<file path="src/rtl/quad_enc_gen.sv">
// Quadrature transmitter: steps A/B one Gray edge every STEP_DIV cycles until
// the tracked position reaches the commanded target.
module quad_enc_gen #(
    parameter int unsigned STEP_DIV        = 12500,
    parameter int unsigned EDGES_PER_COUNT = 4
) (
    input  logic       pxl_clk,
    input  logic       reset_n,
    input  logic       cmd_valid,
    input  logic [5:0] cmd_pos,
    output logic       cmd_ready,
    input  logic       abort,
    output logic       enc_a,
    output logic       enc_b,
    output logic [5:0] cur_pos,
    output logic       busy,
    output logic       done
);

    typedef enum logic [1:0] {IDLE, RUN, DONE} state_t;

    localparam logic [15:0] DIV_LAST  = 16'(STEP_DIV - 1);
    localparam logic [1:0]  EDGE_LAST = 2'(EDGES_PER_COUNT - 1);

    state_t      state;
    logic [15:0] div_cnt;
    logic [1:0]  edge_cnt;
    logic [1:0]  phase;
    logic [5:0]  target;
    logic        dir;
    logic        abort_req;

    logic        step;
    logic        count_done;
    logic        stopping;
    logic [1:0]  phase_nx;
    logic [5:0]  pos_nx;

    always_comb begin
        step       = (div_cnt == DIV_LAST);
        count_done = step && (edge_cnt == EDGE_LAST);
        stopping   = abort || abort_req;
        phase_nx   = dir ? phase + 2'd1 : phase - 2'd1;
        pos_nx     = dir ? cur_pos + 6'd1 : cur_pos - 6'd1;
    end

    // Phase index 0..3 maps to AB = 00,10,11,01: A = p1^p0, B = p1.
    always_ff @(posedge pxl_clk or negedge reset_n) begin
        if (!reset_n) begin
            state     <= IDLE;
            div_cnt   <= '0;
            edge_cnt  <= '0;
            phase     <= '0;
            target    <= '0;
            dir       <= 1'b0;
            abort_req <= 1'b0;
            enc_a     <= 1'b0;
            enc_b     <= 1'b0;
            cur_pos   <= '0;
            busy      <= 1'b0;
            done      <= 1'b0;
            cmd_ready <= 1'b1;
        end else begin
            case (state)
                IDLE: begin
                    done <= 1'b0;
                    if (cmd_valid && cmd_ready) begin
                        target    <= cmd_pos;
                        dir       <= (cmd_pos > cur_pos);
                        div_cnt   <= '0;
                        edge_cnt  <= '0;
                        abort_req <= 1'b0;
                        cmd_ready <= 1'b0;
                        if (cmd_pos == cur_pos) begin
                            state <= DONE;
                            done  <= 1'b1;
                        end else begin
                            state <= RUN;
                            busy  <= 1'b1;
                        end
                    end
                end

                RUN: begin
                    if (abort)
                        abort_req <= 1'b1;
                    if (step) begin
                        div_cnt <= '0;
                        phase   <= phase_nx;
                        enc_a   <= phase_nx[1] ^ phase_nx[0];
                        enc_b   <= phase_nx[1];
                        if (count_done) begin
                            edge_cnt <= '0;
                            cur_pos  <= pos_nx;
                            if ((pos_nx == target) || stopping) begin
                                state <= DONE;
                                busy  <= 1'b0;
                                done  <= 1'b1;
                            end
                        end else begin
                            edge_cnt <= edge_cnt + 2'd1;
                        end
                    end else begin
                        div_cnt <= div_cnt + 16'd1;
                        // Already resting on a count boundary: nothing left to finish.
                        if (stopping && (edge_cnt == '0)) begin
                            state <= DONE;
                            busy  <= 1'b0;
                            done  <= 1'b1;
                        end
                    end
                end

                DONE: begin
                    done      <= 1'b0;
                    busy      <= 1'b0;
                    abort_req <= 1'b0;
                    cmd_ready <= 1'b1;
                    state     <= IDLE;
                end

                default: begin
                    state     <= IDLE;
                    cmd_ready <= 1'b1;
                    busy      <= 1'b0;
                    done      <= 1'b0;
                end
            endcase
        end
    end

endmodule
</file>
<file path="config.mk">
export PLATFORM = ihp-sg13g2
export DESIGN_NAME = quad_enc_gen
export DESIGN_NICKNAME = d
export VERILOG_FILES = /design/src/rtl/quad_enc_gen.sv
export SDC_FILE = /design/constraint.sdc
export NUM_CORES = 1
export LEC_CHECK = 0
export BUFFER_PORTS_ARGS = -buffer_cell sg13g2_buf_2
export CAP_MARGIN = 5
export CORE_MARGIN = 20
export CORE_UTILIZATION = 40
export DETAILED_ROUTE_END_ITERATION = 6
export GPL_ROUTABILITY_DRIVEN = 1
export PLACE_DENSITY = 0.58
export SYNTH_ARGS = -nofsm -noshare
export SYNTH_HDL_FRONTEND = slang
export SYNTH_SLANG_ARGS = --single-unit
export TNS_END_PERCENT = 100
</file>
<file path="constraint.sdc">
create_clock -name pxl_clk -period 2.27 [get_ports pxl_clk]
set_input_delay 0.3405 -clock pxl_clk [delete_from_list [all_inputs] [get_ports pxl_clk]]
set_output_delay 0.3405 -clock pxl_clk [all_outputs]
set_load 0.05 [all_outputs]
</file>
Word level (Yosys, flattened, before mapping) --
Cells that the tools add are included.
Cells by class: equality and inequality tests 13, muxes and demuxes 34, reduce and logical (&&, ||, !) cells 19, bitwise logic cells 2, order comparisons 1, add/sub/neg operators 6
Operators with widths (count):
- two-way mux 16 bit | 2
- one-hot mux 16 bit (2 select lines) | 1
- two-way mux 2 bit | 10
- adder 16 x 1 -> 16 bit (second input constant) | 1
- == test 16 x 14 -> 1 bit (second input constant) | 1
- two-way mux 1 bit | 14
- == test 6 bit | 2
- AND reduction 3 bit | 4
- inequality test 3 bit (second input constant) | 3
- inequality test 2 bit (second input constant) | 4
- one-hot mux 2 bit (2 select lines) | 2
- AND reduction 2 bit | 4
- adder 6 x 1 -> 6 bit (second input constant) | 1
- greater-than comparator 6 bit | 1
- two-way mux 6 bit | 1
- one-hot mux 1 bit (2 select lines) | 3
- subtractor 6 x 1 -> 6 bit (second input constant) | 1
- AND reduction 5 bit | 1
- adder 2 x 1 -> 2 bit (second input constant) | 2
- == test 2 bit (second input constant) | 2
- logical NOT 2 bit | 2
- AND reduction 4 bit | 1
- logical AND 1 bit | 3
- one-hot mux 1 bit (3 select lines) | 1
- other kinds (7) | 8
Word-level totals: word-level logic and storage cells 88, bits in registers 41, bits of input ports 10

Longest topological paths before layout --
Gate-level depths: netlist (run 1).
depth in word-level cells 8, gate-level depth with buffers 8, mapped depth without buffers 6

Worst setup path after synthesis (run 1) --
No wires, ideal clock.
path kind register to register, from register cur_pos[2], to register busy, data arrival time 1254 ps, cell stages (with the launch flop) 9, setup time 126 ps, path slack 890 ps, period minus slack after synthesis 1380 ps, data required time 2144 ps, path buffers 2, cells stage by stage dfrbpq_1 > buf_8 > nand4_1 > buf_2 > a21o_1 > a221oi_1 > mux2_1 > and3_1 > a21oi_1
On the way: longest elaborated chain between the ends 6
RTL lines:
- start, declared | line 15 | output logic [5:0] cur_pos,
- start signal, assigned | line 94 | cur_pos <= pos_nx;
- subtractor 6 x 1 -> 6 bit or adder 6 x 1 -> 6 bit (tied branches) | line 44 | pos_nx = dir ? cur_pos + 6'd1 : cur_pos - 6'd1;
- two-way mux 6 bit | line 44
- == test 6 bit | line 95 | if ((pos_nx == target) || stopping) begin
- logical OR 1 bit | line 95
- inequality test 3 bit (no source line)
- AND reduction 5 bit (no source line) (*)
- end signal, assigned | line 97 | busy <= 1'b0;
- end signal, assigned | line 108 | busy <= 1'b0;
- end signal, assigned | line 116 | busy <= 1'b0;
- end, declared | line 16 | output logic busy,
Every way passes the cells marked *; elsewhere a longest branch is shown, timed or not. A chain may end at the register's enable or synchronous reset.

Worst setup path after layout (run 1) --
from register cur_pos[1], to register done
On the way: longest elaborated chain between the ends 6
RTL lines:
- subtractor 6 x 1 -> 6 bit or adder 6 x 1 -> 6 bit (tied branches) | line 44
- two-way mux 6 bit | line 44
- == test 6 bit | line 95
- logical OR 1 bit | line 95
- inequality test 3 bit (no source line)
- AND reduction 3 bit (no source line)
- end signal, assigned | line 98 | done <= 1'b1;
- end signal, assigned | line 109 | done <= 1'b1;
- end signal, assigned | line 115 | done <= 1'b0;
- end, declared | line 17 | output logic done
Several ways; a longest one is shown, not always the timed one.

==> results of run 1 <==
where the power goes:
part           total [mW]  switching (mW)  internal [mW]
logic              0.0286          0.0178         0.0108
clock network       0.306           0.161          0.145
registers           0.922         0.00172          0.920
cells in the mapped netlist, types with 2 or more instances:
| library cell | count | area share [%] |
|---|---|---|
| sg13g2_dfrbpq_1 | 40 | 45 |
| sg13g2_o21ai_1 | 32 | 6.7 |
| sg13g2_nand2_1 | 25 | 4.2 |
| sg13g2_nor2_1 | 21 | 3.5 |
| sg13g2_nand3_1 | 16 | 3.3 |
| sg13g2_a21oi_1 | 14 | 2.9 |
| sg13g2_inv_1 | 13 | 1.6 |
| sg13g2_xnor2_1 | 12 | 4.0 |
| sg13g2_nor2b_1 | 10 | 2.1 |
| sg13g2_xor2_1 | 10 | 3.3 |
| sg13g2_mux2_1 | 9 | 3.7 |
| sg13g2_nand4_1 | 8 | 2.0 |
| sg13g2_nor3_1 | 7 | 1.5 |
| sg13g2_a221oi_1 | 6 | 2.0 |
| sg13g2_and2_1 | 6 | 1.2 |
| sg13g2_and3_1 | 6 | 1.7 |
| sg13g2_nand2b_1 | 6 | 1.2 |
| sg13g2_a21o_1 | 4 | 1.2 |
| sg13g2_buf_2 | 4 | 0.83 |
| sg13g2_nor4_1 | 4 | 1.0 |
| sg13g2_a22oi_1 | 3 | 0.75 |
| sg13g2_and4_1 | 3 | 1.0 |
| sg13g2_buf_4 | 3 | 1.0 |
| sg13g2_buf_1 | 2 | 0.33 |
| sg13g2_nand3b_1 | 2 | 0.58 |
| sg13g2_nor2_2 | 2 | 0.50 |
| sg13g2_nor3_2 | 2 | 0.75 |
| sg13g2_or2_1 | 2 | 0.42 |
| sg13g2_or4_1 | 2 | 0.67 |
state kept, by name (all words and copies together) (netlist names):
| signal | cells |
|---|---|
| abort_req | 1 |
| busy | 1 |
| cmd_ready | 1 |
| cur_pos | 6 |
| dir | 1 |
| div_cnt | 16 |
| done | 1 |
| edge_cnt | 2 |
| enc_a | 1 |
| phase | 2 |
| state | 2 |
| target | 6 |
worst max-delay path: cells and delay by family (launching register included):
family,cells,cell delay (ps)
AOI/OAI and AO/OA,1,140
DFF,1,250
and+or+nand+nor,4,660
buffers and inverters,1,200
xor gates and xnor gates,1,100
cell type report:
type	count	area share, %
Sequential cell	40	41.8
Multi-Input combinational cell	214	47.3
Clock buffer	9	2.79
Inverter	13	1.51
Timing Repair Buffer	38	6.66
final timing paths:
check	start	end	slack (ps)
max	cur_pos[1]	done	800
max in group asynchronous	reset_n	cmd_ready	1370
max reg2reg	cur_pos[1]	done	800
min in group asynchronous	reset_n	div_cnt[2]	340
min	enc_a	enc_a	290
min reg2reg	enc_a	enc_a	290
cells by family (layout without fill, tap and decap cells):
group,count (synthesis),after routing,synth area share (%)
xor+xnor,22,22,7.32
compound gates,59,59,13.5
mux,9,9,3.74
flops,40,40,44.9
simple gates,124,124,26.2
buf+inv,23,60,4.32
stage by stage:
stage                     hold WS, ps  power [mW]  instances
after floorplan                   270       0.941        277
after global placement            280       0.962        305
after detailed placement          279       0.963        305
after CTS                         289        1.27        314
after global routing              297        1.29        314
final                             292        1.26        314
metal layers:
| layer | GRT usage, % | up-vias | wire length [µm] |
|---|---|---|---|
| Metal5 | 0 | - | 0 |
| Metal1 | - | 1081 | - |
| Metal4 | 0 | 0 | 63 |
| Metal2 | 12.0 | 940 | 3850 |
| Metal3 | 10.1 | 22 | 4170 |
placed cells by master, fill, tap and decap left out, types with 9 or more instances in the layout:
master	count
sg13g2_o21ai_1	32
sg13g2_xnor2_1	12
sg13g2_nor2_1	21
sg13g2_buf_1	18
sg13g2_dfrbpq_1	40
sg13g2_mux2_1	9
sg13g2_xor2_1	10
sg13g2_nand2_1	25
sg13g2_buf_4	9
sg13g2_a21oi_1	14
sg13g2_buf_2	20
sg13g2_nor2b_1	10
sg13g2_nand3_1	16
sg13g2_inv_1	13
==> out/results.md, run 1 <==
| Metric | Reported | Unit |
|:---|:---|:---|
| Run status | completed | - |
| Post-DR wirelength/cell | 25.7 | µm |
| Area post-placement | 0.00456 | mm² |
| Average cell area after synthesis | 15.8 | µm² |
| Slew headroom | 86.0 | % |
| Worst slack at placement | 791 | ps |
| Power density of the placed cells | 268 | mW/mm² |
| Crit path required time | 2380 | ps |
| Vias after detailed routing | 2043 | - |
| Ratio of cells with drive above 1 in the final layout | 10.8 | % |
| Horiz. Die Dim | 144 | µm |
| Max-fanout violation count | 0 | - |
| Least setup slack across all paths after layout | 799 | ps |
| Routed via count divided by cell count | 6.51 | - |
| Final Hold Vio Count | 0 | - |
| Number of buffer cells added on primary ports | 20 | - |
| Unique cell type count in the Yosys netlist | 32 | - |
| Overflow after GRT | 0 | - |
| TritonCTS Sinks | 40 | - |
| Class of the tightest hold or removal check | register to register | - |
| Post-route DRC violation count | 0 | - |
| Via count of the first global-routing pass | 2187 | - |
| Critical path start-end classification | register to register | - |
| Root buffer cell | sg13g2_buf_4 | - |
| Max-slew violation count | 0 | - |
| Final Cycle Share | 64.8 | % |
| Post-route core utilization | 45.8 | % |
| Final setup viols | 0 | - |
| Worst Reg-to-Reg Cells | 7 | - |
| Highest achievable clock rate | 680 | MHz |
| Fraction of the yosys area taken by sequential cells | 44.9 | % |
| Final worst path period need | 1470 | ps |
| Ordered list of cells on the worst path | buf_1 > xor2_1 > nor4_1 > nand3_1 > a21oi_1 > nand4_1 > nand3_1 | - |
| Worst-path clk slew | 50 | ps |
| I/O pins | 21 | - |
| Height of the die | 144 | µm |
| Deepest level of the CTS H-tree | 3 | - |
| Initial standard-cell utilization of the core | 42.6 | % |
| Wire length of the first global-routing pass | 13100 | µm |
| Footprint of the multi-input gates | 0.00222 | mm² |
| Routability cong. | 0.482 | - |
| Post-CTS repair timing setup buffer count | 0 | - |
| Total routing usage reported by global routing | 5.49 | % |
| Worst path most repeated cell | sg13g2_nand3_1 | - |
| Setup Skew | 7.37 | ps |
| CP max stage delay | 250 | ps |
| Final nets | 326 | - |
| Antenna diode count | 0 | - |
| Depth of the worst hold-timing path | 2 | - |
| Number of buffers between clock root and the deepest sink | 2 | - |
| Die Footprint | 0.0209 | mm² |
| Quantity of hold-fixing buffers added after cts | 0 | - |
| Clock latency of the later-clocked register in the worst-skew pair | 230 | ps |
| Total wire length | 8080 | µm |
| Fill count | 654 | - |
| Worst Setup End Kind | register | - |
| Reg area | 0.00196 | mm² |
| Static leakage | 358 | nW |
| Largest fanout of any net on the critical path | 7 | - |
| Setup repair after global routing missed its margin | no | - |
| Router iterations before antenna repair | 4 | - |
| Growth of design area from synthesis to finish | 7.44 | % |
| Area of all placed cells without fillers | 0.00469 | mm² |
| Core Region | 0.0102 | mm² |
| Tapcell Cnt | 0 | - |
| # resized after CTS | 0 | - |
| Gate Count Post-Synth | 277 | - |
| Detailed Place HPWL | 6260 | µm |
| Dominant register cell in the synthesized netlist | sg13g2_dfrbpq_1 | - |
| Data arrival at the endpoint of the critical path | 1580 | ps |
| Antenna viol nets, final | 0 | - |
| Total Neg Setup Slack | 0 | ps |
| Area of the mapped netlist | 0.00436 | mm² |
| Std-Cell Rows | 26 | - |
| Nature of the critical path startpoint | register | - |
| Nets in the synthesized netlist | 287 | - |
| Number of violations of the max-capacitance limit | 0 | - |
| CTS buffer count | 9 | - |
| Initial antenna violation count | 0 | - |
| Pin count of the biggest net entering global routing | 9 | - |
| CTS tree | done | - |
| Slowest-stage cell, CP | sg13g2_dfrbpq_1 | - |
| Starting DRT DRC Count | 116 | - |
| Register bit count reported by yosys | 40 | - |
| Warnings, synthesis | 1 | - |
| Max rail drop VDD | 1.85 | mV |
| Slew at the pin closest to its max-slew limit | 350 | ps |
Power figures use the tool's default switching activity.
==> run 2: changes to the inputs <==
Settings changed: PLACE_DENSITY 0.58 to 0.6.
Clock period 2.27 ns to 1.2 ns, I/O delays scaled along.
==> run 2 against run 1 <==
The flow now finishes with violations (negative setup slack). Non-clock buffer count rose by 71. Sequential power rose by 89%. Global-route usage rose by 0.51 points. Critical path depth rose by 1. Setup slack got worse by 870 ps. Via count rose by 13%. Cell area rose by 15%. Routed wire length rose by 9.9%. Highest routed layer is now Metal5.
==> out/results.md, run 2 (synthesis gave the netlist of run 1 again) <==
| Metric | Reported | Unit |
|:---|:---|:---|
| Run status | finished, violations left | - |
| Post-route DRC violation count | 0 | - |
| Post-DR wirelength/cell | 22.8 | µm |
| Setup Skew | 6.83 | ps |
| Nature of the critical path startpoint | register | - |
| Reg power frac | 71.2 | % |
| Die Footprint | 0.0209 | mm² |
| Logic gate share of total power | 2.6 | % |
| Ratio of cells with drive above 1 in the final layout | 20.3 | % |
| Max-slew violation count | 0 | - |
| Final Cycle Share | 106 | % |
| Class of the tightest hold or removal check | primary input to register | - |
| Number of buffer cells added on primary ports | 20 | - |
| Data arrival at the endpoint of the critical path | 1380 | ps |
| Total Neg Setup Slack | -245 | ps |
| Final worst path period need | 1280 | ps |
| Largest regs | div_cnt (16), cur_pos (6), target (6) | - |
| R2r setup slk | -80 | ps |
| Core Region | 0.0102 | mm² |
| Initial antenna violation count | 0 | - |
| Final Hold Vio Count | 0 | - |
| Pin count of the biggest net entering global routing | 9 | - |
| Max-fanout violation count | 0 | - |
| Via count of the first global-routing pass | 2373 | - |
| Antenna diode count | 0 | - |
| TritonCTS Sinks | 40 | - |
| Violations in the final reports | negative setup slack | - |
| Min-Delay Startpoint | cmd_pos[4] | - |
| Final nets | 397 | - |
| CTS buffer count | 9 | - |
| Most common cell after layout, fill and taps aside | sg13g2_buf_1 | - |
| Commonest cells after routing, fill and taps aside | sg13g2_buf_1 (69), sg13g2_buf_2 (42), sg13g2_o21ai_1 (32) | - |
| Critical path start-end classification | register to register | - |
| Routability cong. | 0.487 | - |
| Number of violations of the max-capacitance limit | 0 | - |
| Horiz. Die Dim | 144 | µm |
| Std-Cell Rows | 26 | - |
| Worst slack at placement | -55.6 | ps |
| Worst-path clk slew | 40 | ps |
| Fill count | 632 | - |
| Initial standard-cell utilization of the core | 42.6 | % |
| CTS tree | done | - |
| Highest achievable clock rate | 784 | MHz |
| Cell total after placement | 363 | - |
| Detailed Place HPWL | 6790 | µm |
| Tapcell Cnt | 0 | - |
| Crit path required time | 1300 | ps |
| Static leakage | 320 | nW |
| Total routing usage reported by global routing | 6.00 | % |
| Depth of the worst hold-timing path | 2 | - |
| Router iterations before antenna repair | 4 | - |
| Slew at the pin closest to its max-slew limit | 199 | ps |
| Worst Setup End Kind | register | - |
| Root buffer cell | sg13g2_buf_4 | - |
| Reg2reg start | cur_pos[0] | - |
| Cell internal power dissipation | 2.09 | mW |
| Total power after layout | 2.45 | mW |
| Quantity of hold-fixing buffers added after cts | 0 | - |
| Growth of design area from synthesis to finish | 23.9 | % |
| Total wire length | 8880 | µm |
| Height of the die | 144 | µm |
| Wire length of the first global-routing pass | 14400 | µm |
| R2R Path End | state[0] | - |
| Setup repair after global routing missed its margin | yes | - |
| Flip-flop count of the largest register after layout | 16 | - |
| Area post-placement | 0.00503 | mm² |
| Routed via count divided by cell count | 5.93 | - |
| Power density of the placed cells | 453 | mW/mm² |
| Vias after detailed routing | 2313 | - |
| Overflow after GRT | 0 | - |
| Count of non-filler cells in the finished layout | 390 | - |
| Clock latency of the later-clocked register in the worst-skew pair | 230 | ps |
| Max rail drop VDD | 5.70 | mV |
| Worst Reg-to-Reg Cells | 8 | - |
| Antenna viol nets, final | 0 | - |
| Deepest level of the CTS H-tree | 3 | - |
| Reg with most FFs | div_cnt | - |
| Least setup slack across all paths after layout | -75.1 | ps |
| Starting DRT DRC Count | 162 | - |
| Final worst hold slack | 152 | ps |
| Part of the power in the clock network | 26.1 | % |
| Sink of the worst hold path | target[4] | - |
| I/O pins | 21 | - |
| Slew headroom | 92.1 | % |
| Final setup viols | 4 | - |
| Largest fanout of any net on the critical path | 5 | - |
| Post-route core utilization | 52.8 | % |
| Switching fraction of total power | 14.6 | % |
| Switching component of the power | 0.357 | mW |
| Number of buffers between clock root and the deepest sink | 2 | - |
| Area of all placed cells without fillers | 0.00541 | mm² |
run 2: cell count changes in the layout (fill, tap and decap cells not counted), sizes merged:
cell  before  now
buf       47  123
run 2: worst max-delay path by stage:
stage | startpoint | to | slack (ps)
6_report | cur_pos[0] | state[0] | -80
4_1_cts | cur_pos[2] | done | -20
2_1_floorplan | cur_pos[2] | busy | -50
3_3_place_gp | cur_pos[2] | state[1] | -50
5_1_grt | cur_pos[0] | busy | -170
3_5_place_dp | cur_pos[2] | done | -60
run 2: repair_timing:
item / in CTS / in global routing
gates cloned: 0 / 0
pin swaps: 5 / 18
endpoints found under the setup margin: 5 / 22
resized for setup: 4 / 19
setup buffers: 3 / 11
run 2: layout make-up:
class	instances	area, µm²	share of cell area (%)
Inverter	13	70.8	1.31
Clock buffer	14	167	3.09
Multi-Input combinational cell	214	2280	42.1
Sequential cell	40	1980	36.6
Timing Repair Buffer	109	916	16.9
run 2: worst max-delay path: stages (launching register included):
cell	delay (ps)
sg13g2_dfrbpq_2	210
sg13g2_buf_8	80
sg13g2_or4_1	260
sg13g2_buf_2	110
sg13g2_a21oi_1	90
sg13g2_a221oi_1	60
sg13g2_mux2_1	150
sg13g2_and3_1	100
sg13g2_o21ai_1	80
run 2: power by group through the flow:
stage                     clock (mW)  combinational (mW)  sequential, mW
after floorplan                    0              0.0152            1.77
after global placement             0              0.0626            1.77
after detailed placement           0              0.0629            1.76
after CTS                      0.656              0.0642            1.74
after global routing           0.705              0.0706            1.74
final                          0.640              0.0640            1.74
run 2: routing by layer:
layer / wire [µm] / track usage [%] / up-vias
Metal1: - / - / 1232
Metal2: 4530 / 14.3 / 1045
Metal3: 4230 / 10.2 / 34
Metal4: 113 / 0 / 2
Metal5: 1 / 0 / -
